### src/rtl/alu_control_unit_pkg.sv
// rtl/alu_control_unit_pkg.sv - opcode constants and sequencer state encoding
package alu_control_unit_pkg;

    typedef enum logic [1:0] {
        T0 = 2'd0,
        T1 = 2'd1,
        T2 = 2'd2,
        T3 = 2'd3
    } state_t;

    // Opcodes 0000-0101 match the ALU's own operation encoding.
    localparam logic [3:0] OP_ADD = 4'b0000;
    localparam logic [3:0] OP_SUB = 4'b0001;
    localparam logic [3:0] OP_SLT = 4'b0010;
    localparam logic [3:0] OP_SLL = 4'b0011;
    localparam logic [3:0] OP_SLR = 4'b0100;
    localparam logic [3:0] OP_AND = 4'b0101;
    localparam logic [3:0] OP_MV  = 4'b0110;
    localparam logic [3:0] OP_MVI = 4'b0111;

    function automatic logic is_alu_op(input logic [3:0] op);
        return op <= OP_AND;
    endfunction

endpackage

### src/rtl/alu_control_unit_dec3to8.sv
// rtl/alu_control_unit_dec3to8.sv - register select to one-hot decoder with enable
module dec3to8 #(
    parameter int SEL_W = 3
) (
    input  logic                 en,
    input  logic [SEL_W-1:0]     sel,
    output logic [2**SEL_W-1:0]  onehot
);

    always_comb begin
        onehot = '0;
        if (en) begin
            onehot[sel] = 1'b1;
        end
    end

endmodule

### src/rtl/alu_control_unit.sv
// rtl/alu_control_unit.sv - multicycle instruction sequencer driving the ALU datapath
module alu_control_unit
    import alu_control_unit_pkg::*;
#(
    parameter int DATA_W = 16,
    parameter int OP_W   = 4,
    parameter int REG_W  = 3
) (
    input  logic                  Clock,
    input  logic                  Resetn,
    input  logic                  Run,
    input  logic [DATA_W-1:0]     DIN,
    output logic                  IRin,
    output logic [2**REG_W-1:0]   Rin,
    output logic [2**REG_W-1:0]   Rout,
    output logic                  Ain,
    output logic                  Gin,
    output logic                  Gout,
    output logic                  DINout,
    output logic [OP_W-1:0]       alu_op,
    output logic                  Done
);

    localparam int NREG = 2**REG_W;
    localparam int RX_HI = DATA_W - OP_W - 1;
    localparam int RY_HI = RX_HI - REG_W;
    localparam int LOW_W = DATA_W - OP_W - 2*REG_W;

    state_t            state_q, state_d;
    logic [DATA_W-1:0] ir_q, ir_d;

    logic [OP_W-1:0]   opcode;
    logic [REG_W-1:0]  rx_sel, ry_sel;
    logic [NREG-1:0]   rx_onehot, ry_onehot;
    logic [LOW_W-1:0]  unused_ir_low;

    assign opcode        = ir_q[DATA_W-1 -: OP_W];
    assign rx_sel        = ir_q[RX_HI -: REG_W];
    assign ry_sel        = ir_q[RY_HI -: REG_W];
    assign unused_ir_low = ir_q[LOW_W-1:0];

    // Decoders are disabled under reset so no register select can leak out.
    dec3to8 #(.SEL_W(REG_W)) u_dec_rx (
        .en     (Resetn),
        .sel    (rx_sel),
        .onehot (rx_onehot)
    );

    dec3to8 #(.SEL_W(REG_W)) u_dec_ry (
        .en     (Resetn),
        .sel    (ry_sel),
        .onehot (ry_onehot)
    );

    always_ff @(posedge Clock or negedge Resetn) begin
        if (!Resetn) begin
            state_q <= T0;
            ir_q    <= '0;
        end else begin
            state_q <= state_d;
            ir_q    <= ir_d;
        end
    end

    always_comb begin
        state_d = state_q;
        ir_d    = ir_q;
        case (state_q)
            T0: begin
                if (Run) begin
                    ir_d    = DIN;
                    state_d = T1;
                end
            end
            T1:      state_d = is_alu_op(opcode) ? T2 : T0;
            T2:      state_d = T3;
            T3:      state_d = T0;
            default: state_d = T0;
        endcase
    end

    // Every output is forced low while Resetn is asserted, including IRin in T0.
    always_comb begin
        IRin   = 1'b0;
        Rin    = '0;
        Rout   = '0;
        Ain    = 1'b0;
        Gin    = 1'b0;
        Gout   = 1'b0;
        DINout = 1'b0;
        alu_op = '0;
        Done   = 1'b0;
        if (Resetn) begin
            case (state_q)
                T0: IRin = Run;
                T1: begin
                    if (is_alu_op(opcode)) begin
                        Rout   = rx_onehot;
                        Ain    = 1'b1;
                        alu_op = opcode;
                    end else if (opcode == OP_MV) begin
                        Rout = ry_onehot;
                        Rin  = rx_onehot;
                        Done = 1'b1;
                    end else if (opcode == OP_MVI) begin
                        DINout = 1'b1;
                        Rin    = rx_onehot;
                        Done   = 1'b1;
                    end else begin
                        Done = 1'b1;
                    end
                end
                T2: begin
                    Rout   = ry_onehot;
                    Gin    = 1'b1;
                    alu_op = opcode;
                end
                T3: begin
                    Gout   = 1'b1;
                    Rin    = rx_onehot;
                    Done   = 1'b1;
                    alu_op = opcode;
                end
                default: ;
            endcase
        end
    end

endmodule

### config.mk
export PLATFORM = ihp-sg13g2
export DESIGN_NAME = alu_control_unit
export DESIGN_NICKNAME = d
export VERILOG_FILES = /design/src/rtl/alu_control_unit_pkg.sv /design/src/rtl/alu_control_unit_dec3to8.sv /design/src/rtl/alu_control_unit.sv
export SDC_FILE = /design/constraint.sdc
export NUM_CORES = 1
export LEC_CHECK = 0
export ABC_CLOCK_PERIOD_IN_PS = 1150
export BUFFER_PORTS_ARGS = -buffer_cell sg13g2_buf_2
export CAP_MARGIN = 20
export CORE_UTILIZATION = 38
export DETAILED_ROUTE_END_ITERATION = 6
export GPL_ROUTABILITY_DRIVEN = 0
export PLACE_DENSITY = 0.67
export SLEW_MARGIN = 10
export SYNTH_ARGS = -nofsm -noshare
export SYNTH_HDL_FRONTEND = slang
export SYNTH_SLANG_ARGS = --single-unit
### constraint.sdc
create_clock -name Clock -period 1.15 [get_ports Clock]
set_input_delay 0.23 -clock Clock [delete_from_list [all_inputs] [get_ports Clock]]
set_output_delay 0.23 -clock Clock [all_outputs]
set_load 0.01 [all_outputs]
# Word-level counts from Yosys, hierarchy flattened
# Cells that the tools add are included.
[totals] ff_bits=18 in_bits=19 output_inout_bits=26 elab_cells=54
[classes] order_cmp=5 eq_ne=6 muxes=36 reduce_logical=5
[op_table] operator="$mux W8" count=7
[op_table] operator="$pmux W8 S2" count=2
[op_table] operator="$mux W1" count=18
[op_table] operator="$eq A4 B3 Y1 const B" count=2
[op_table] operator="$lt A3 B4 Y1 const B" count=2
[op_table] operator="$mux W4" count=2
[op_table] operator="$pmux W2 S4" count=1
[op_table] operator="$pmux W4 S2" count=1
[op_table] operator="$demux W1 S3" count=2
[op_table] operator="$ge A3 B1 Y1 const B" count=2
[op_table] operator="$eq A2 B2 Y1 const B" count=2
[op_table] operator="$le A4 B3 Y1 const B" count=1
[op_table] operator="$mux W2" count=2
[op_table] operator="$eq A2 B1 Y1 const B" count=1
[op_table] operator="$logic_and A1 B1 Y1" count=2
[op_table] operator="$logic_not A2 Y1" count=1
[op_table] operator="$ne A2 B2 Y1 const B" count=1
[op_table] operator="$pmux W1 S2" count=1
[op_table] operator="$reduce_and A2 Y1" count=1
[op_table] operator="$reduce_or A2 Y1" count=1

# Depth between registers and ports, before layout
# Gate-level depths: netlist of the first run.
[depth] depth_word=9 ltp_mapped=5 ltp_nobuf=4

# By module
# Synthesis of the first run repeated with hierarchy kept, for this count alone.
[hier_totals] hier_cells=143 area_unflattened_um2=1937.8
[by_module_without_submodules] mod="alu_control_unit" n_inst=1 cells_each=117 area_per_inst_um2=1698.3 seq_area_each_um2=587.9
[by_module_without_submodules] mod="dec3to8" n_inst=2 cells_each=13 area_per_inst_um2=119.8 seq_area_each_um2=0.0

# Least setup slack after synthesis of the first run
# No wires, ideal clock.
[synth_timing] path_type="register -> output" from="register state_q[0]" to="output Rout[2]" arrival_time_ps=813 t_required_ps=920 path_slack_ps=107 stages_incl_launch_ff=6 n_path_buf=1 cell_sequence="dfrbpq_1 -> buf_16 -> nand2_2 -> nor4_2 -> o21ai_1 -> o21ai_1"
[synth_via] elab_chain_cells=3 word_cells_on_any_way=4 classes_between="eq/ne (2); mux (2)"
[synth_lines] item="start, declared" line="alu_control_unit.sv:29" source="state_t state_q, state_d;"
[synth_lines] item="start signal, assigned" line="alu_control_unit.sv:60" source="state_q <= state_d;"
[synth_lines] item="$eq A2 B2 Y1 / $eq A2 B1 Y1 (equally long branches)" line="alu_control_unit.sv:94" source="case (state_q)"
[synth_lines] item="$pmux W8 S2 (*)" line="alu_control_unit.sv:94"
[synth_lines] item="$mux W8 (*)" line="alu_control_unit.sv:93" source="if (Resetn) begin"
[synth_lines] item="end, declared" line="alu_control_unit.sv:15" source="output logic [2**REG_W-1:0] Rout,"
# Mark *: on every way between the ends. The rest lies on a longest branch, timed or not.

# Final worst setup path of the first run
[layout_timing] from="register state_q[0]" to="output Rout[4]"
# The elaborated chain is that of the path after synthesis.

==> results.md, run 1 <==
* Status: finished with violations
* Failing checks: setup timing
* Worst path arrival time at 1.07 ns
* PortBufs at 38
* Flip-flop and latch area at 597 um^2
* Max-fanout violation count at 0
* Via count at 922
* Sw frac at 33.3%
* Antenna Nets Post-Route at 0
* Core Box Area at 3740 um^2
* CTS root buf: buf_2
* Final Hold Fails at 0
* Critical-path maximum fanout at 4
* Register area share after synthesis at 39.6%
* Post-synth top flop: dfrbpq_1
* Ranking of synthesized cells by area: dfrbpq_1 40%, mux2_1 8.5%, o21ai_1 8.5%, nand2_1 3.4%, and3_1 3.4%
* Post-DP HPWL at 3020 um
* Routed WL per cell at 24.2 um
* Layout area overhead at 43.7%
* Largest net degree at the start of global routing at 9
* Final design area excluding fillers at 2140 um^2
* Worst slew pin tran at 0.238 ns
* Starting Density at 39.7%
* CP top delay family: compound AO/OA/AOI/OAI gates
* First-pass GRT wire length at 5820 um
* # IOs at 45
* Initial antenna violation count at 0
* Layout Cells excl Fill at 163
* Initial DRT Pass Iterations at 4
* Largest area contributor in the netlist: dfrbpq_1
* Leakage at 0.113 uW
* Final core utilization at 57.0%
* Setup Viol. Count Final at 16
* Htree depth at 1
* Count of cell types in the netlist at 27
* Clk slew on worst S/H paths at 0.07 ns
* Nets at 184
* Design internal power at 1400 uW
* Final worst-path cycle share at 113%
* Syn Nets at 114
* Slew headroom at 90.5%
* Total GRT Usage at 5.67%
* Sequential group share of total power at 47.4%
* RSZ-0062 raised after global routing: yes
* Final Max Slew Viols at 0
* Share of power burned in the clock network at 6.4%
* Slowest cell on crit path: dfrbpq_2
* HP Class: in2reg
* Longest Clk Path Bufs at 2
* NetSw at 702 uW
* Warnings, synthesis at 1
* Max Clock Freq at 770 MHz
* Final Worst Setup Slack at -0.148 ns
* Total grt overflow at 0
* PD cells at 986 nW/um^2
* Die W at 97.5 um
* CP startpoint kind: flop
* Total CTS buffers at 3
* Logic pwr share at 46.2%
* Pre-CTS setup slack at -0.0437 ns
* WP buf/inv at 1
* Vias per cell at 5.66
* Latest clock arrival within the worst-skew pair at 0.17 ns
* Most common cell after layout, fill and taps aside: buf_2
* Total Wirelength at 3940 um
* CP max stage delay at 0.23 ns
* Clock Sinks at 12
* # DRC at 0
* Share of layout cells above drive strength 1 at 42.9%
* CP Cell Sequence: nand2_2 -> nor4_2 -> o21ai_1 -> o21ai_1 -> buf_2
* Fillers at 227
* Crit Path Class: reg2out
* CTS tree: built
* Synthesized cell area at 1490 um^2
* Initial DRC Count at 47
* Tap Count at 0
* Multi-input gate area at 827 um^2
* Row cnt at 16
* Synth Register Bits at 12
* Top-area cell type share of the netlist area at 39.6%
* Max Cap Viol at 0
* Placed cell areas at 1870 um^2
* Clock Skews at 0.00746 ns
* Crit end category: output pin
* Die ar. at 9510 um^2
* Critical Path RT at 0.92 ns
* Cells after DPL at 144
* Commonest non-fill, non-tap cells in the layout: 45 x buf_2, 24 x buf_1, 14 x o21ai_1
* Max VDD drop at 0.0259 V
* Syn Area/Cell at 15.6 um^2
* Cell repeated most along the worst path: o21ai_1
* DIE HEIGHT at 97.5 um
* Min Tclk post-route at 1.30 ns
* Antenna cells at 0
* Mapped Cells at 95
* Vias in the first global route at 892
[Yosys cell counts (2+ instances only)]
cell / instances
nand3_1: 5
nor3_1: 4
and2_1: 5
nand2b_1: 2
mux2_1: 7
nand4_1: 2
and3_1: 4
inv_1: 6
o21ai_1: 14
nor2_1: 4
nor3_2: 2
nand3b_1: 3
or2_1: 2
a21oi_1: 4
nand2_1: 7
dfrbpq_1: 12
nor2b_1: 2
[per-stage QoR]
step | hold slack (ns) | total power [uW] | TNS (ns)
after floorplan | 0.292 | 1490 | 0
after global placement | 0.312 | 1670 | -0.0710
after detailed placement | 0.315 | 1700 | -0.214
after CTS | 0.220 | 1940 | -1.32
after global routing | 0.222 | 2220 | -2.96
final | 0.227 | 2100 | -1.56
[layout make-up]
cell class	count	area share, %
Clock buffer	3	1.27
Inverter	6	1.70
Multi-Input combinational cell	73	38.7
Sequential cell	12	28.0
Timing Repair Buffer	69	30.3
[state kept, by name, indices dropped and copies added (netlist names)]
| signal | count |
|---|---|
| ir_q | 10 |
| state_q | 2 |
[cells by family after synthesis]
| logic type | after synthesis | share of synthesized area [%] |
|---|---|---|
| muxes | 7 | 8.55 |
| and+or+nand+nor | 46 | 31.1 |
| buffers and inverters | 10 | 7.94 |
| AOI/OAI and AO/OA | 20 | 12.8 |
| DFF | 12 | 39.6 |
[repair_timing]
item                                    4_1_cts  5_1_grt
hold buffers                                  0        0
endpoints found under the setup margin       18       20
resized for setup                            16        9
setup buffers                                 7        9
cloned                                        0        0
pin swaps                                    13        8
[power groups by stage]
stage	registers, uW	logic (uW)	clock network, uW
floorplan	947	539	0
CTS	993	810	135
finish	998	973	134
global placement	991	675	0
detailed placement	995	701	0
global route	1020	1060	149
[final timing paths]
| kind | from | to | slack [ns] | cells past startpoint |
|---|---|---|---|---|
| worst max-delay path | state_q[0]$_DFFE_PN0P_ | Rout[4] | -0.15 | 5 |
| worst min-delay path | DIN[12] | ir_q[12]$_DFFE_PN0P_ | 0.23 | 3 |
| worst max register to register | state_q[0]$_DFFE_PN0P_ | ir_q[12]$_DFFE_PN0P_ | 0.14 | 7 |
| worst min register to register | ir_q[7]$_DFFE_PN0P_ | ir_q[7]$_DFFE_PN0P_ | 0.34 | 2 |
| max in group asynchronous | Resetn | ir_q[8]$_DFFE_PN0P_ | 0.54 | 3 |
| min in group asynchronous | Resetn | ir_q[14]$_DFFE_PN0P_ | 0.38 | 2 |
[metal layers]
layer | wire length, um | GRT usage, % | up-vias
Metal3 | 1780 | 8.40 | 29
Metal4 | 115 | 0 | 0
Metal5 | 0 | 0 | -
Metal1 | - | - | 479
Metal2 | 2050 | 15.2 | 414
[worst register-to-register path: stages, from the launching register on]
cell and delay, ns:
dfrbpq_2 0.23, buf_8 0.09, buf_16 0.07, nor3_2 0.11, buf_2 0.18, buf_1 0.11, nand2_1 0.05, o21ai_1 0.04
Note: power is estimated with default switching activity, not from simulation.
==> run 2, diff against run 1 <==
- SETUP_SLACK_MARGIN: unset -> 0.1
==> results.md, run 2 (synthesis gave the netlist of run 1 again) <==
* Biggest regs: ir_q (10), state_q (2)
* Logic pwr share at 47.5% (+1.3 points)
* Worst path arrival time at 1.05 ns (-0.02 ns)
* Die ar. at 9510 um^2 (unchanged)
* Max Clock Freq at 782 MHz (+1.5%)
* Total grt overflow at 0 (unchanged)
* Number of flip-flops under the largest register name at 10 (unchanged)
* Via count at 905 (-1.8%)
* Nets at 183 (-0.54%)
* Longest Clk Path Bufs at 2 (unchanged)
* Clock Sinks at 12 (unchanged)
* CTS tree: built
* CP Cell Sequence: or2_1 -> nor4_2 -> o21ai_1 -> o21ai_1 -> buf_2
* # DRC at 0 (unchanged)
* RSZ-0062 raised after global routing: yes
* HP Class: in2reg
* Leakage at 0.111 uW (-1.7%)
* Worst slew pin tran at 0.232 ns (-0.00553 ns)
* Total GRT Usage at 5.69% (+0.023 points)
* Core Box Area at 3740 um^2 (unchanged)
* Slowest cell on crit path: dfrbpq_2
* DIE HEIGHT at 97.5 um (unchanged)
* Total Wirelength at 3860 um (-2.3%)
* Routed WL per cell at 23.8 um (-1.7%)
* Flip-flop and latch area at 597 um^2 (unchanged)
* Total CTS buffers at 3 (unchanged)
* Crit Path Class: reg2out
* Share of layout cells above drive strength 1 at 46.9% (+4.0 points)
* Post-DP HPWL at 3020 um (unchanged)
* Htree depth at 1 (unchanged)
* CP max stage delay at 0.21 ns (-0.02 ns)
* Worst R2R Setup Slack at 0.15 ns (about the same)
* Multi-input gate area at 840 um^2 (+1.5%)
* Final Max Slew Viols at 0 (unchanged)
* Fillers at 221 (-2.6%)
* Vias in the first global route at 903 (+1.2%)
* Critical-path maximum fanout at 4 (unchanged)
* Share of power burned in the clock network at 6.3% (about the same)
* Min-Delay Endpoint: ir_q[9]$_DFFE_PN0P_
* Setup_tns at -1.40 ns (+0.167 ns)
* Placed cell areas at 1870 um^2 (unchanged)
* Status: finished with violations
* Antenna Nets Post-Route at 0 (unchanged)
* # IOs at 45 (unchanged)
* Final worst-path cycle share at 111% (-1.7 points)
* Setup Viol. Count Final at 18 (+2)
* WHS at 0.226 ns (-0.00134 ns)
* First-pass GRT wire length at 5850 um (+0.38%)
* Reg2reg end: ir_q[12]$_DFFE_PN0P_
* Initial antenna violation count at 0 (unchanged)
* Metal4 WL at 87 um (-24%)
* Initial DRT Pass Iterations at 4 (unchanged)
* Sequential group share of total power at 46.2% (-1.2 points)
* Post-CTS Hold Fix Bufs at 0 (unchanged)
* Layout area overhead at 46.9%
* HP Start: DIN[9]
* Max Cap Viol at 0 (unchanged)
* Initial DRC Count at 59 (+26%)
* Latest clock arrival within the worst-skew pair at 0.17 ns (about the same)
* Crit end category: output pin
* PortBufs at 38 (unchanged)
* NetSw at 704 uW (+0.40%)
* Row cnt at 16 (unchanged)
* Final design area excluding fillers at 2180 um^2 (+2.2%)
* CTS root buf: buf_2
* Largest net degree at the start of global routing at 9 (unchanged)
* Slew headroom at 90.7% (+0.22 points)
* Sw frac at 32.8% (-0.55 points)
* CP startpoint kind: flop
* R2R depth at 8 (+1)
* Design internal power at 1440 uW (+2.9%)
* Final Worst Setup Slack at -0.129 ns (+0.0196 ns)
* Most common cell after layout, fill and taps aside: buf_2
* Final Hold Fails at 0 (unchanged)
* Critical Path RT at 0.92 ns (about the same)
* R2r startpoint: state_q[0]$_DFFE_PN0P_
* Commonest non-fill, non-tap cells in the layout: 46 x buf_2, 19 x buf_1, 14 x o21ai_1
* Biggest register: ir_q
* Clock Skews at 0.0122 ns (+0.00470 ns)
* Starting Density at 39.7% (unchanged)
* DR WL Metal3 at 1750 um (-1.7%)
* Clk slew on worst S/H paths at 0.08 ns (about the same)
* Failing checks: setup timing
* Tap Count at 0 (unchanged)
* Max-fanout violation count at 0 (unchanged)
* Die W at 97.5 um (unchanged)
* Max VDD drop at 0.0238 V (-8.4%)
* PD cells at 984 nW/um^2 (-0.11%)
* DR top layer: Metal4
* Vias per cell at 5.59 (-1.2%)
* Cell repeated most along the worst path: o21ai_1
* Min Tclk post-route at 1.28 ns (-0.0196 ns)
* Worst hold stages at 3 (unchanged)
* Metal2 Wirelength at 2020 um (-1.5%)
* Antenna cells at 0 (unchanged)
-- run 2: cell count changes in the layout (fill, tap and decap cells not counted), sizes merged --
| cell | before | now |
|---|---|---|
| buf | 72 | 71 |
-- run 2: area by class of cell --
type	count	area share [%]
repair buffers	68	31.3
flip-flops and latches	12	27.3
inverters	6	1.66
multi-input cells	73	38.5
clock buffers	3	1.25
-- run 2: how the worst max path moves through the flow --
stage	from	to	slack [ns]	depth (start not counted)
CTS	state_q[1]$_DFFE_PN0P_	Rout[4]	-0.13	5
floorplan	state_q[0]$_DFFE_PN0P_	Rout[2]	0.11	5
global placement	Resetn	Rout[6]	-0.02	6
finish	state_q[1]$_DFFE_PN0P_	Rout[4]	-0.13	5
global route	state_q[1]$_DFFE_PN0P_	Rout[6]	-0.22	5
detailed placement	Resetn	Rout[6]	-0.04	6
-- run 2: worst max-delay path, delay by kind of cell, from the launching register on --
kind | cells | cell delay [ns]
AOI/OAI and AO/OA | 2 | 0.31
buffers and inverters | 1 | 0.12
DFF | 1 | 0.21
and+or+nand+nor | 2 | 0.25
-- run 2: what timing repair did --
action                     4_1_cts  5_1_grt
setup buffers                   12        3
gates resized for setup         21       13
setup endpoints to repair       22       27
pin swaps                       18       10
-- run 2: power by group through the flow --
stage | combinational, uW | clock (uW) | sequential [uW]
after floorplan | 539 | 0 | 947
after global placement | 675 | 0 | 991
after detailed placement | 701 | 0 | 995
after CTS | 906 | 135 | 990
after global routing | 1110 | 150 | 1010
final | 1020 | 135 | 992
-- run 2: layer usage --
metal	vias up	global-route usage (%)
Metal3	17	8.55
Metal2	409	15.1
Metal4	0	0
Metal5	-	0
Metal1	479	-
-- run 2: metrics by stage --
stage	instances	total power, uW	util, %	setup slack (ns)
global route	162	2270	58.3	-0.220
detailed placement	144	1700	50.0	-0.0437
global placement	144	1670	50.0	-0.0216
floorplan	95	1490	-	0.107
finish	162	2150	58.3	-0.129
CTS	159	2030	56.1	-0.130
==> run 3, diff against run 2 <==
- SETUP_SLACK_MARGIN: 0.1 -> 0.4
==> results.md, run 3 (synthesis gave the netlist of run 1 again) <==
* Total GRT Usage at 5.90% (+0.20 points)
* Share of power burned in the clock network at 6.7% (+0.4 points)
* CTS root buf: buf_2
* Worst setup startpoint: ir_q[14]$_DFFE_PN0P_
* Slowest cell on crit path: dfrbpq_2
* Die ar. at 9510 um^2 (unchanged)
* HP Start: DIN[9]
* CP startpoint kind: flop
* Max VDD drop at 0.00610 V (-74%)
* Total Wirelength at 3900 um (+1.2%)
* Setup Viol. Count Final at 19 (+1)
* Total CTS buffers at 3 (unchanged)
* Crit Path Class: reg2out
* Status: finished with violations
* Final Worst Setup Slack at -0.148 ns (-0.0192 ns)
* Crit end category: output pin
* Initial DRC Count at 90 (+53%)
* Post-DP HPWL at 2950 um (-2.4%)
* NetSw at 708 uW (+0.57%)
* Min-Delay Endpoint: ir_q[9]$_DFFE_PN0P_
* Layout Cells excl Fill at 167 (+3.1%)
* Worst R2R Setup Slack at 0.13 ns (-0.02 ns)
* Max Cap Viol at 0 (unchanged)
* Largest net degree at the start of global routing at 9 (unchanged)
* Sequential group share of total power at 46.0% (-0.2 points)
* Starting Density at 39.7% (unchanged)
* Sw frac at 32.9% (+0.093 points)
* Longest Clk Path Bufs at 2 (unchanged)
* Number of flip-flops under the largest register name at 10 (unchanged)
* Failing checks: setup timing
* Die W at 97.5 um (unchanged)
* # DRC at 0 (unchanged)
* Worst slew pin tran at 0.228 ns (-0.00435 ns)
* Antenna Nets Post-Route at 0 (unchanged)
* Biggest regs: ir_q (10), state_q (2)
* Critical-path maximum fanout at 6 (+2)
* Metal4 WL at 163 um (+87%)
* Latest clock arrival within the worst-skew pair at 0.17 ns (about the same)
* Critical Path RT at 0.92 ns (about the same)
* Routed WL per cell at 23.4 um (-1.8%)
* Final Hold Fails at 0 (unchanged)
* Core Box Area at 3740 um^2 (unchanged)
* CTS tree: built
* PortBufs at 38 (unchanged)
* Final worst-path cycle share at 113% (+1.7 points)
* Clock Sinks at 12 (unchanged)
* Row cnt at 16 (unchanged)
* Tap Count at 0 (unchanged)
* CP max stage delay at 0.22 ns (about the same)
* Cell repeated most along the worst path: buf_2
* Leakage at 0.111 uW (-0.30%)
* Max Clock Freq at 770 MHz (-1.5%)
* Htree depth at 1 (unchanged)
* Pre-CTS setup slack at -0.00927 ns (+0.0344 ns)
* DR WL Metal3 at 1710 um (-2.1%)
* Initial antenna violation count at 0 (unchanged)
* PD cells at 965 nW/um^2 (-2.0%)
* Vias in the first global route at 922 (+2.1%)
* Metal2 Wirelength at 2030 um (+0.40%)
* Vias per cell at 5.52 (-1.2%)
* Total grt overflow at 0 (unchanged)
* CP top delay family: simple AND/OR/NAND/NOR gates
* First-pass GRT wire length at 6080 um (+4.1%)
* Cells after DPL at 145 (+0.69%)
* HP Class: in2reg
* Nets at 187 (+2.2%)
* Final Max Slew Viols at 0 (unchanged)
* CP Cell Sequence: a21oi_2 -> and4_1 -> buf_2 -> nand3_1 -> o21ai_1 -> buf_2
* Most common cell after layout, fill and taps aside: buf_2
* Reg2reg end: ir_q[10]$_DFFE_PN0P_
* Clock Skews at 0.00454 ns (-0.00761 ns)
* Max-fanout violation count at 0 (unchanged)
* Slew headroom at 90.9% (+0.17 points)
* Worst hold stages at 3 (unchanged)
* Logic pwr share at 47.3% (-0.2 points)
* Biggest register: ir_q
* Worst path arrival time at 1.07 ns (+0.02 ns)
* WP buf/inv at 2 (+1)
* R2r startpoint: state_q[1]$_DFFE_PN0P_
* Commonest non-fill, non-tap cells in the layout: 49 x buf_2, 21 x buf_1, 14 x o21ai_1
* Min Tclk post-route at 1.30 ns (+0.0192 ns)
* Via count at 922 (+1.9%)
* Clk slew on worst S/H paths at 0.07 ns (about the same)
* Initial DRT Pass Iterations at 4 (unchanged)
* Layout area overhead at 50.3%
* # IOs at 45 (unchanged)
* DIE HEIGHT at 97.5 um (unchanged)
* Share of layout cells above drive strength 1 at 49.7% (+2.8 points)
* Antenna cells at 0 (unchanged)
* RSZ-0062 raised after global routing: yes
* R2R depth at 7 (-1)
* Design internal power at 1450 uW (+0.15%)
-- run 3: timing repair --
item	in CTS	in global routing
endpoints found under the setup margin	36	37
hold buffers	0	0
gates resized for setup	19	7
pin swaps	14	9
setup buffers	10	8
-- run 3: layout make-up --
class / count / area [um^2]
inverters: 6 / 50.8
flip-flops and latches: 12 / 597
clock buffers: 4 / 34.5
fillers: 211 / 1510
multi-input cells: 73 / 856
repair buffers: 72 / 695
-- run 3: worst register-to-register path, delay by kind of cell, from the launching register on --
family	cells	stage delay, ns
buffers and inverters	5	0.43
DFF	1	0.21
muxes	1	0.15
and+or+nand+nor	1	0.11
-- run 3: worst max-delay path by stage --
stage | cells after the start | endpoint | slack (ns)
6_report | 6 | Rout[2] | -0.15
5_1_grt | 6 | Rout[6] | -0.25
4_1_cts | 5 | Rout[6] | -0.15
3_5_place_dp | 6 | Rout[6] | -0.009
3_3_place_gp | 6 | Rout[5] | 0.04
2_1_floorplan | 4 | Rout[0] | 0.18
-- run 3: power by group through the flow --
stage / registers [uW] / logic [uW] / clock network [uW]
floorplan: 967 / 574 / 0
global placement: 1010 / 700 / 0
detailed placement: 1010 / 720 / 0
CTS: 986 / 897 / 150
global route: 1010 / 1110 / 164
finish: 991 / 1020 / 145
-- run 3: per-stage QoR --
stage / hold WS (ns) / util [%] / setup TNS [ns] / power (uW) / cell area [um^2]
after floorplan: 0.291 / - / 0 / 1540 / 1570
after global placement: 0.315 / 51.6 / 0 / 1710 / 1930
after detailed placement: 0.320 / 51.6 / -0.0146 / 1730 / 1930
after CTS: 0.209 / 56.7 / -1.70 / 2030 / 2120
after global routing: 0.213 / 59.6 / -3.52 / 2290 / 2230
final: 0.215 / 59.6 / -1.94 / 2150 / 2230
-- run 3: per-layer routing --
layer	global-route usage [%]	part of all wire (%)	up-vias
Metal4	0	4.2	0
Metal1	-	-	486
Metal3	8.59	44	33
Metal2	16.0	52	403
Metal5	0	0	-
